==> config.mk <==
export PLATFORM = ihp-sg13g2
export DESIGN_NAME = down_counter_timer
export DESIGN_NICKNAME = d
export VERILOG_FILES = /design/src/rtl/down_counter_pkg.sv /design/src/rtl/down_counter_prescaler.sv /design/src/rtl/down_counter_timer.sv
export SDC_FILE = /design/constraint.sdc
export NUM_CORES = 1
export LEC_CHECK = 0
export ABC_AREA = 0
export BUFFER_PORTS_ARGS = -buffer_cell sg13g2_buf_1
export CORE_AREA = 25 25 88 91
export CTS_BUF_LIST = sg13g2_buf_4 sg13g2_buf_8
export DETAILED_ROUTE_END_ITERATION = 16
export DIE_AREA = 0 0 113 116
export SETUP_SLACK_MARGIN = 0.5
export SKIP_LAST_GASP = 1
export SLEW_MARGIN = 20
export SYNTH_ARGS = -nofsm -noshare
export SYNTH_HDL_FRONTEND = slang
export SYNTH_SLANG_ARGS = --single-unit
==> constraint.sdc <==
create_clock -name clk -period 2.53 [get_ports clk]
set_input_delay 0.3795 -clock clk [delete_from_list [all_inputs] [get_ports clk]]
set_output_delay 0.3795 -clock clk [all_outputs]
set_load 0.1 [all_outputs]
==> src/rtl/down_counter_pkg.sv <==
// Shared types and constants for the loadable down-counter/timer.
package down_counter_pkg;

    typedef enum logic [1:0] {
        IDLE = 2'd0,
        RUN  = 2'd1,
        DONE = 2'd2
    } state_t;

    localparam int DEFAULT_WIDTH = 4;

endpackage

==> src/rtl/down_counter_prescaler.sv <==
// Tick generator: counts enabled cycles 0..PRESCALE-1 and pulses tick on the wrap.
// Only instantiated when DOWN_COUNTER_PRESCALE_EN is defined.
module down_counter_prescaler #(
    parameter int PRESCALE = 4
) (
    input  logic clk,
    input  logic reset,
    input  logic clear,
    input  logic enable,
    output logic tick
);

    localparam int CNT_W = (PRESCALE > 1) ? $clog2(PRESCALE) : 1;
    localparam logic [CNT_W-1:0] LAST = CNT_W'(PRESCALE - 1);

    logic [CNT_W-1:0] r_count;

    // Combinational tick so the decrement lands on the same edge the count wraps.
    assign tick = enable && (r_count == LAST);

    // NOTE: sequential state uses non-blocking assignments so every register
    // samples pre-edge values, independent of statement order.
    always_ff @(posedge clk or posedge reset) begin
        if (reset) begin
            r_count <= '0;
        end else if (clear) begin
            r_count <= '0;
        end else if (enable) begin
            r_count <= tick ? '0 : r_count + 1'b1;
        end
    end

endmodule

==> src/rtl/down_counter_timer.sv <==
// Loadable down-counter/timer with one-cycle terminal-count pulse and optional auto-reload.
// Optional prescaler enabled by defining DOWN_COUNTER_PRESCALE_EN.
module down_counter_timer
    import down_counter_pkg::*;
#(
    parameter int WIDTH    = DEFAULT_WIDTH,
    parameter int PRESCALE = 4
) (
    input  logic             clk,
    input  logic             reset,
    input  logic             enable,
    input  logic             load,
    input  logic [WIDTH-1:0] load_value,
    input  logic             auto_reload,
    output logic [WIDTH-1:0] counter_out,
    output logic             zero,
    output logic             busy,
    output logic             tc_pulse
);

    state_t           r_state;
    logic [WIDTH-1:0] r_count;
    logic [WIDTH-1:0] r_reload;
    logic             r_tc_pulse;
    logic             w_step;

`ifdef DOWN_COUNTER_PRESCALE_EN
    logic w_presc_en;

    // The prescaler only advances on cycles that could otherwise decrement.
    assign w_presc_en = enable && (r_state == RUN) && !load;

    down_counter_prescaler #(
        .PRESCALE (PRESCALE)
    ) u_prescaler (
        .clk    (clk),
        .reset  (reset),
        .clear  (load),
        .enable (w_presc_en),
        .tick   (w_step)
    );
`else
    logic w_unused_prescale;

    assign w_unused_prescale = (PRESCALE == 0);
    assign w_step            = enable;
`endif

    always_ff @(posedge clk or posedge reset) begin
        if (reset) begin
            r_state    <= IDLE;
            r_count    <= '0;
            r_reload   <= '0;
            r_tc_pulse <= 1'b0;
        end else begin
            r_tc_pulse <= 1'b0;
            if (load) begin
                r_count  <= load_value;
                r_reload <= load_value;
                r_state  <= (load_value != '0) ? RUN : IDLE;
            end else if ((r_state == RUN) && w_step) begin
                if (r_count == WIDTH'(1)) begin
                    // Terminal event: reload skips zero entirely so the period equals the reload value.
                    r_tc_pulse <= 1'b1;
                    if (auto_reload) begin
                        r_count <= r_reload;
                    end else begin
                        r_count <= '0;
                        r_state <= DONE;
                    end
                end else if (r_count != '0) begin
                    r_count <= r_count - 1'b1;
                end
            end
        end
    end

    assign counter_out = r_count;
    assign zero        = (r_count == '0);
    assign busy        = (r_state == RUN);
    assign tc_pulse    = r_tc_pulse;

endmodule

==> results of run 1 <==
## power by group through the flow
stage                     registers (W)  clock network [W]  logic (W)
after floorplan                0.000282                  0  0.0000353
after global placement         0.000258                  0  0.0000761
after detailed placement       0.000259                  0  0.0000766
after CTS                      0.000256          0.0000836  0.0000769
after global routing           0.000258          0.0000910  0.0000823
final                          0.000256          0.0000814  0.0000762
## area by class of cell
| type | count | area (um^2) | area share, % |
|---|---|---|---|
| sequential | 11 | 539 | 45.1 |
| inverter | 10 | 54.4 | 4.56 |
| timing repair buffer | 18 | 131 | 10.9 |
| clock buffer | 3 | 43.5 | 3.65 |
| clock inverter | 1 | 5.44 | 0.456 |
| multi-input combinational | 41 | 421 | 35.3 |
## worst max-delay path, stage by stage, from the launching register on
cell,delay (ps)
sg13g2_dfrbpq_1,220
sg13g2_nor3_2,210
sg13g2_and2_1,130
sg13g2_buf_1,340
## registers in the layout, summed over array words and instances (netlist names)
name	cells
counter_out	4
r_reload	4
r_state	2
tc_pulse	1
## cells in the mapped netlist (2+ instances only)
| cell type | n | area, um^2 |
|---|---|---|
| sg13g2_and2_1 | 2 | 18.1 |
| sg13g2_a21oi_1 | 2 | 18.1 |
| sg13g2_a22oi_1 | 2 | 21.7 |
| sg13g2_buf_1 | 2 | 14.5 |
| sg13g2_o21ai_1 | 10 | 90.7 |
| sg13g2_inv_1 | 10 | 54.4 |
| sg13g2_mux2_1 | 2 | 36.3 |
| sg13g2_nor2_1 | 3 | 21.8 |
| sg13g2_dfrbpq_1 | 11 | 539 |
| sg13g2_and4_1 | 2 | 29.0 |
| sg13g2_nand2_1 | 4 | 29.0 |
| sg13g2_nand2b_1 | 2 | 18.1 |
| sg13g2_nor3_1 | 3 | 27.2 |
## through the flow
step | hold slack [ps] | total power (W) | std cells | utilization (%)
3_3_place_gp | 280 | 0.000334 | 80 | 28.6
5_1_grt | 317 | 0.000431 | 84 | 29.8
2_1_floorplan | 268 | 0.000318 | 64 | -
4_1_cts | 302 | 0.000417 | 84 | 29.8
3_5_place_dp | 284 | 0.000335 | 80 | 28.6
6_report | 298 | 0.000414 | 84 | 29.8
## metal layers
metal   vias up  track usage [%]  share of wire, %
Metal3       10             3.30                47
Metal4        0                0               2.4
Metal5        -                0                 0
Metal1      268                -                 -
Metal2      226             5.49                51
## logic make-up (layout without fill, tap and decap cells)
| group | Yosys count | in the layout | synth area share [%] |
|---|---|---|---|
| muxes | 2 | 2 | 3.53 |
| and+or+nand+nor | 24 | 24 | 23.3 |
| AOI/OAI and AO/OA | 15 | 15 | 14.1 |
| buffers and inverters | 12 | 32 | 6.70 |
| DFF | 11 | 11 | 52.4 |
## final timing paths
| path | start | slack, ps | end |
|---|---|---|---|
| worst max register to register | r_state[0] | 1530 | counter_out[2] |
| worst min register to register | r_reload[0] | 300 | r_reload[0] |
| max in group asynchronous | reset | 1760 | r_reload[3] |
| worst min-delay path | r_reload[0] | 300 | r_reload[0] |
| worst max-delay path | counter_out[1] | 1070 | zero |
| min in group asynchronous | reset | 530 | counter_out[1] |
==> impl_metrics.tcl, run 1 <==
set metrics [dict create \
    run_status "completed" \
    final_cell_mix "sg13g2_buf_1 (18), sg13g2_inv_1 (11), sg13g2_dfrbpq_1 (11)" \
    vias 504 \
    post_place_instance_area_mm2 0.00114 \
    critPathKind "reg -> out" \
    taps 0 \
    whs_path_depth 2 \
    grt_use_total_pct 2.14 \
    number_of_max_fanout_violations_in_the_final_report 0 \
    syn_area_mm2 0.00103 \
    cellLeakagePower_nw 180 \
    final_setup_vio_count 0 \
    worst_r2r_path_depth 4 \
    pin_count 16 \
    seq_area_frac_synth_pct 52.4 \
    core_mm2 0.00401 \
    share_of_layout_cells_above_drive_strength_1_pct 4.76 \
    clkSlewWorstSetupHoldPaths_ps 40 \
    drcViolationCount 0 \
    post-cts-setup-buffers 0 \
    synth_cell_type_count 22 \
    synthToLayoutAreaGrowth_pct 16.0 \
    cts_tree "built" \
    critical_path_arrival_ps 1080 \
    power.net_switching_w 0.000102 \
    cts_made_buffers 3 \
    route.detailed.vias_per_inst 6.00 \
    cts_num_sinks 11 \
    seq_power_share_pct 61.9 \
    timing.fmax_mhz 687 \
    pins_over_slew_limit 0 \
    fillerInstances 279 \
    max_slew_margin_pct 83.0 \
    globalplace.congestion 0.480 \
    post-place-ws_ps 1250 \
    finalWirelength_um 2020 \
    worst_pin_slew_ps 427 \
    initial_antenna_violation_count 0 \
    synthesis.yosys.warnings 1 \
    metal4_length_um 48 \
    std_cell_rows 17 \
    floorplan.die_area_mm2 0.0131 \
    final.period_utilization_pct 57.5 \
    p_clk_share_pct 19.7 \
    number_of_hold_buffers_added_after_cts 0 \
    detail-route-antenna-nets 0 \
    finalHoldViolations 0 \
    setup_tns_ps 0 \
    wl_per_cell_um 24.0 \
    worst_setup_path_end_kind "primary output" \
    required_ps 2150 \
    power.combinational.fraction_pct 18.4 \
    effective_utilization_at_floorplan_pct 25.7 \
    p_int_w 0.000311 \
    post_synth_inst_count 64 \
    synthesized_nets 73 \
    grt_first_pass_wirelength_um 3100 \
    tritonroute_pass_1_iters 4 \
    die_w_um 113 \
    worst_clk_skew_ps 1.96 \
    yosys_register_bits 11 \
    postLayoutSetupSlackWorst_ps 1070 \
    antennaDiodeCount 0 \
    critPathMaxFanout 7 \
    route.layer.metal2.wl_um 1020 \
    cts_repair_resize_count 0 \
    cp-start-kind "flip-flop" \
    metal3WireLength_um 944 \
    power-per-cell-area_mw_per_mm2 346 \
    vdd_ir_drop_max_v 0.00148 \
    cts_root_buf "sg13g2_buf_4" \
    port-buffer-count 15 \
    grt_pass1_vias 501 \
    clk-insertion-delay-late_ps 170 \
    finalWorstPathRequiredPeriod_ps 1460 \
    clock_path_buffers 2 \
    detail_route.iter0.violations 5 \
    grt_start_max_net_pins 9 \
    stdcell_area_mm2 0.00119 \
    synthFlopType "sg13g2_dfrbpq_1" \
    max-cap-violations 0 \
    hold_class "reg -> reg" \
    die_y_um 116 \
    swShare_pct 24.8 \
    dp.final_hpwl_um 1690 \
    h-tree-depth 1 \
    nNetsFinal 94 \
    setup_repair_after_global_routing_missed_its_margin "no" \
    syn_area_per_cell_um2 16.1 \
    layout.cells.most_common "sg13g2_buf_1" \
    grt_overflow 0 \
]
Power figures use the tool's default switching activity.
==> run 2: changes to the inputs <==
--- a/config.mk
+++ b/config.mk
@@ -5,7 +5,7 @@
 export SDC_FILE = /design/constraint.sdc
 export NUM_CORES = 1
 export LEC_CHECK = 0
-export ABC_AREA = 0
+export ABC_AREA = 1
 export BUFFER_PORTS_ARGS = -buffer_cell sg13g2_buf_1
 export CORE_AREA = 25 25 88 91
 export CTS_BUF_LIST = sg13g2_buf_4 sg13g2_buf_8
==> constraint.sdc (replaced) <==
create_clock -name clk -period 1.5 [get_ports clk]
set_input_delay 0.225 -clock clk [delete_from_list [all_inputs] [get_ports clk]]
set_output_delay 0.225 -clock clk [all_outputs]
set_load 0.1 [all_outputs]
==> impl_metrics.tcl, run 2 <==
set metrics [dict create \
    run_status "completed" \
    port-buffer-count 15 \
    detail-route-antenna-nets 0 \
    clkSlewWorstSetupHoldPaths_ps 50 \
    number_of_hold_buffers_added_after_cts 0 \
    worst-path-buf-inv 2 \
    grt_overflow 0 \
    cts_root_buf "sg13g2_buf_4" \
    setup_tns_ps 0 \
    dp.final_hpwl_um 1880 \
    antennaDiodeCount 0 \
    max_slew_margin_pct 83.2 \
    share_of_layout_cells_above_drive_strength_1_pct 29.9 \
    critical_path.slowest_cell "sg13g2_dfrbpq_2" \
    drcViolationCount 0 \
    final.hold.worst_slack_ps 245 \
    std_cell_rows 17 \
    post_place_instance_area_mm2 0.00133 \
    number_of_max_fanout_violations_in_the_final_report 0 \
    tritonroute_pass_1_iters 4 \
    clk-insertion-delay-late_ps 170 \
    syn_area_mm2 0.00128 \
    fillerInstances 286 \
    nNetsFinal 117 \
    vias 587 \
    post_synth_inst_count 86 \
    detail_route.iter0.violations 30 \
    power-per-cell-area_mw_per_mm2 639 \
    required_ps 1270 \
    cts_tree "built" \
    critical_path_arrival_ps 750 \
    finalWirelength_um 2290 \
    worst_setup_path_end_kind "primary output" \
    fin_util_pct 35.2 \
    hold_class "in -> reg" \
    wl_per_cell_um 21.4 \
    die_y_um 116 \
    critPathMaxFanout 7 \
    die_w_um 113 \
    syn_area_per_cell_um2 14.9 \
    synth_top_area_cell "sg13g2_dfrbpq_1" \
    h-tree-depth 1 \
    synthFlopType "sg13g2_dfrbpq_1" \
    grt_start_max_net_pins 8 \
    synthesized_nets 95 \
    synthDominantCellAreaShare_pct 42.2 \
    globalplace.congestion 0.523 \
    multi_input_area_um2 548 \
    yosys.cell_count.top_type "sg13g2_nand2_1" \
    worst_clk_skew_ps 3.24 \
    grt_pass1_vias 609 \
    layout.cells.most_common "sg13g2_nand2_1" \
    taps 0 \
    final_cell_mix "sg13g2_nand2_1 (17), sg13g2_buf_1 (14), sg13g2_inv_1 (13)" \
    post_synth_most_frequent_cells "sg13g2_nand2_1 (17), sg13g2_inv_1 (13), sg13g2_dfrbpq_1 (11), sg13g2_nand2_2 (9), sg13g2_a21oi_1 (7)" \
    cp-start-kind "flip-flop" \
    grt_use_total_pct 2.55 \
    critPathKind "reg -> out" \
    post_layout_nonfiller_instances 107 \
    crit_path_max_incr_delay_ps 230 \
    crit_path_cell_trace "nor2_2 > nand2_2 > inv_4 > buf_8" \
    stdcell_area_mm2 0.00141 \
    synthesis.yosys.warnings 1 \
    finalWorstPathRequiredPeriod_ps 979 \
    cts_made_buffers 3 \
    seq_area_frac_synth_pct 42.2 \
    core_mm2 0.00401 \
    clock_path_buffers 2 \
    timing.fmax_mhz 1020 \
    effective_utilization_at_floorplan_pct 31.9 \
    route.detailed.vias_per_inst 5.49 \
    grt_first_pass_wirelength_um 3640 \
    yosys_register_bits 11 \
    cts_num_sinks 11 \
    synth_area_leaders "sg13g2_dfrbpq_1 (42%), sg13g2_nand2_1 (9.7%), sg13g2_nand2_2 (7.7%)" \
    worst_pin_slew_ps 421 \
    pins_over_slew_limit 0 \
    vdd_ir_drop_max_v 0.00379 \
    synth_cell_type_count 19 \
    final_setup_vio_count 0 \
    final.period_utilization_pct 65.3 \
    floorplan.die_area_mm2 0.0131 \
    seqCellArea_um2 546 \
    pin_count 16 \
    finalHoldViolations 0 \
    cp_top_family "flip-flops" \
    initial_antenna_violation_count 0 \
    setup_repair_after_global_routing_missed_its_margin "yes" \
    synthToLayoutAreaGrowth_pct 10.4 \
    max-cap-violations 0 \
    placedCellCount 102 \
    cellLeakagePower_nw 166 \
]
run 2: cell count changes after synthesis, sizes merged, moves of 4 or more:
cell and change:
a21oi +6, inv +5, nand2 +22, nand3 +5, nor2 +5, nor3 -4
o21ai -6
run 2: what timing repair did:
item | in CTS | in global routing
setup buffers | 0 | 1
setup endpoints to repair | 4 | 4
gates resized for setup | 3 | 4
pin swaps | 0 | 1
run 2: path summary, 6_finish.rpt:
kind                                start             end  slack, ps  depth (start not counted)
max                        counter_out[0]            zero        520                          4
min                         load_value[1]     r_reload[1]        240                          3
max reg2reg                counter_out[0]  counter_out[2]        600                          6
min reg2reg                   r_reload[1]     r_reload[1]        300                          2
max in group asynchronous           reset        tc_pulse        870                          3
min in group asynchronous           reset  counter_out[3]        370                          2
run 2: cell type report:
cell class | count | area share [%]
clock buffer | 3 | 3.09
multi-input combinational | 58 | 38.9
sequential | 11 | 38.7
timing repair buffer | 19 | 11.5
clock inverter | 1 | 0.386
inverter | 15 | 7.46
run 2: kinds of logic (layout without fill, tap and decap cells):
group                  after synthesis  count (layout)  synth area share, %
AO/OA/AOI/OAI                       13              13                 9.94
XOR/XNOR                             1               1                 1.14
buffers and inverters               17              38                 14.9
flip-flops                          11              11                 42.2
AND/OR/NAND/NOR                     44              44                 31.8
run 2: power by group:
group | internal [W] | switching [W]
Combinational | 0.0000760 | 0.000206
Sequential | 0.000446 | 0.0000294
Clock | 0.0000756 | 0.0000681
run 2: stage by stage:
| step | total power [W] | setup slack (ps) |
|---|---|---|
| floorplan | 0.000705 | 543 |
| global placement | 0.000747 | 473 |
| detailed placement | 0.000749 | 459 |
| CTS | 0.000896 | 448 |
| global route | 0.000938 | 471 |
| finish | 0.000901 | 521 |
run 2: layer usage:
layer	GRT usage (%)	wire [um]
Metal5	0	14
Metal2	5.56	1130
Metal3	4.70	1130
Metal4	0	10
run 2: worst min-delay path, cell delays in order:
cell            delay, ps
sg13g2_buf_1           60
sg13g2_nand2_1         50
sg13g2_o21ai_1         40
==> run 3: changes to the inputs <==
==> constraint.sdc (replaced) <==
create_clock -name clk -period 1 [get_ports clk]
set_input_delay 0.15 -clock clk [delete_from_list [all_inputs] [get_ports clk]]
set_output_delay 0.15 -clock clk [all_outputs]
set_load 0.1 [all_outputs]
==> impl_metrics.tcl, run 3 (same netlist as run 2, synthesis figures left out) <==
set metrics [dict create \
    final.hold.worst_slack_ps 166 \
    worst_r2r_path_depth 8 \
    run_status "completed" \
    p_total_w 0.00169 \
    h-tree-depth 1 \
    pin_count 16 \
    port-buffer-count 15 \
    detail-route-antenna-nets 0 \
    crit_path_max_incr_delay_ps 210 \
    die_w_um 113 \
    clk-insertion-delay-late_ps 170 \
    multi_input_area_um2 561 \
    detail_route.iter0.violations 95 \
    dp.final_hpwl_um 1830 \
    worst_pin_slew_ps 138 \
    cp-start-kind "flip-flop" \
    groute.layer.metal3.usage_pct 4.79 \
    worst_setup_path_end_kind "flip-flop" \
    critical_path.slowest_cell "sg13g2_dfrbpq_2" \
    grt_use_total_pct 2.96 \
    setup_tns_ps 0 \
    initial_antenna_violation_count 0 \
    fillerInstances 254 \
    tritonroute_pass_1_iters 4 \
    cts_tree "built" \
    number_of_hold_buffers_added_after_cts 0 \
    max_slew_margin_pct 94.5 \
    max-cap-violations 0 \
    required_ps 1060 \
    finalWirelength_um 2540 \
    grt.busiest_layer "Metal2" \
    hold_class "in -> reg" \
    cts_made_buffers 3 \
    worst_clk_skew_ps 5.69 \
    final.period_utilization_pct 88.0 \
    cellLeakagePower_nw 150 \
    antennaDiodeCount 0 \
    nNetsFinal 132 \
    finalWorstPathRequiredPeriod_ps 880 \
    critical_path_arrival_ps 940 \
    floorplan.die_area_mm2 0.0131 \
    clkSlewWorstSetupHoldPaths_ps 50 \
    drcViolationCount 0 \
    taps 0 \
    globalplace.congestion 0.472 \
    final_setup_vio_count 0 \
    core_mm2 0.00401 \
    vdd_ir_drop_max_v 0.00674 \
    layout.cells.most_common "sg13g2_nand2_1" \
    std_cell_rows 17 \
    synthToLayoutAreaGrowth_pct 46.9 \
    pins_over_slew_limit 0 \
    grt_first_pass_wirelength_um 4150 \
    die_y_um 116 \
    cts_root_buf "sg13g2_buf_4" \
    vias 634 \
    critPathKind "reg -> reg" \
    grt_overflow 0 \
    route.detailed.vias_per_inst 5.20 \
    grt_util_metal2_pct 7.28 \
    grt_pass1_vias 692 \
    power-per-cell-area_mw_per_mm2 903 \
    effective_utilization_at_floorplan_pct 31.9 \
    number_of_max_fanout_violations_in_the_final_report 0 \
    wl_per_cell_um 20.8 \
    final_cell_mix "sg13g2_nand2_1 (17), sg13g2_buf_1 (13), sg13g2_inv_1 (9), sg13g2_nand2_2 (9), sg13g2_buf_2 (8)" \
    seqCellArea_um2 550 \
    crit_path_cell_trace "nor2_2 > nand2_2 > buf_4 > nand2_2 > nand2_2 > nand2_2 > nand2_2 > nand2_2" \
    whs_path_depth 3 \
    grt_start_max_net_pins 9 \
    critPathMaxFanout 4 \
    setup_repair_after_global_routing_missed_its_margin "yes" \
    share_of_layout_cells_above_drive_strength_1_pct 46.7 \
    cts_num_sinks 11 \
    metal4_usage_pct 0 \
    finalHoldViolations 0 \
    cp_common_cell "sg13g2_nand2_2" \
    clock_path_buffers 2 \
    timing.fmax_mhz 1140 \
]
==> run 3: power breakdown <==
group / switching [W] / internal [W]
Sequential: 0.0000300 / 0.000669
Combinational: 0.000388 / 0.000391
Clock: 0.000102 / 0.000113
Total: 0.000520 / 0.00117
==> run 3: final cells by class <==
| type | instances | share of cell area (%) |
|---|---|---|
| clock buffer | 3 | 2.32 |
| clock inverter | 1 | 0.290 |
| multi-input combinational | 58 | 29.9 |
| timing repair buffer | 34 | 31.2 |
| inverter | 15 | 6.96 |
| sequential | 11 | 29.3 |
==> run 3: through the flow <==
stage	instances	setup WS [ps]	area [um^2]	utilization, %
4_1_cts	121	150	1820	45.3
5_1_grt	122	60.1	1880	46.8
3_5_place_dp	102	140	1400	34.9
2_1_floorplan	86	75.1	1320	-
6_report	122	120	1880	46.8
3_3_place_gp	102	142	1400	34.9
==> run 3: worst paths after layout <==
kind                           startpoint              to  slack [ps]
setup / recovery           counter_out[0]  counter_out[3]         120
hold / removal              load_value[0]     r_reload[0]         170
setup reg to reg           counter_out[0]  counter_out[3]         120
hold reg to reg               r_reload[0]     r_reload[0]         290
max in group asynchronous           reset     r_reload[1]         540
min in group asynchronous           reset  counter_out[0]         250
==> run 3: metal layers <==
layer,wire length [um],share of wire [%]
Metal3,1030,40
Metal4,52,2.0
Metal5,0,0
Metal2,1460,57
==> run 3: worst max-delay path: cells and delay by family (launching register included) <==
kind	cells	cell delay, ps
buf+inv	1	110
flops	1	210
simple gates	7	460
==> run 3: repair_timing <==
item / 4_1_cts / 5_1_grt
gates resized for setup: 24 / 10
setup endpoints to repair: 15 / 14
pin swaps: 6 / 6
setup buffers: 15 / 1
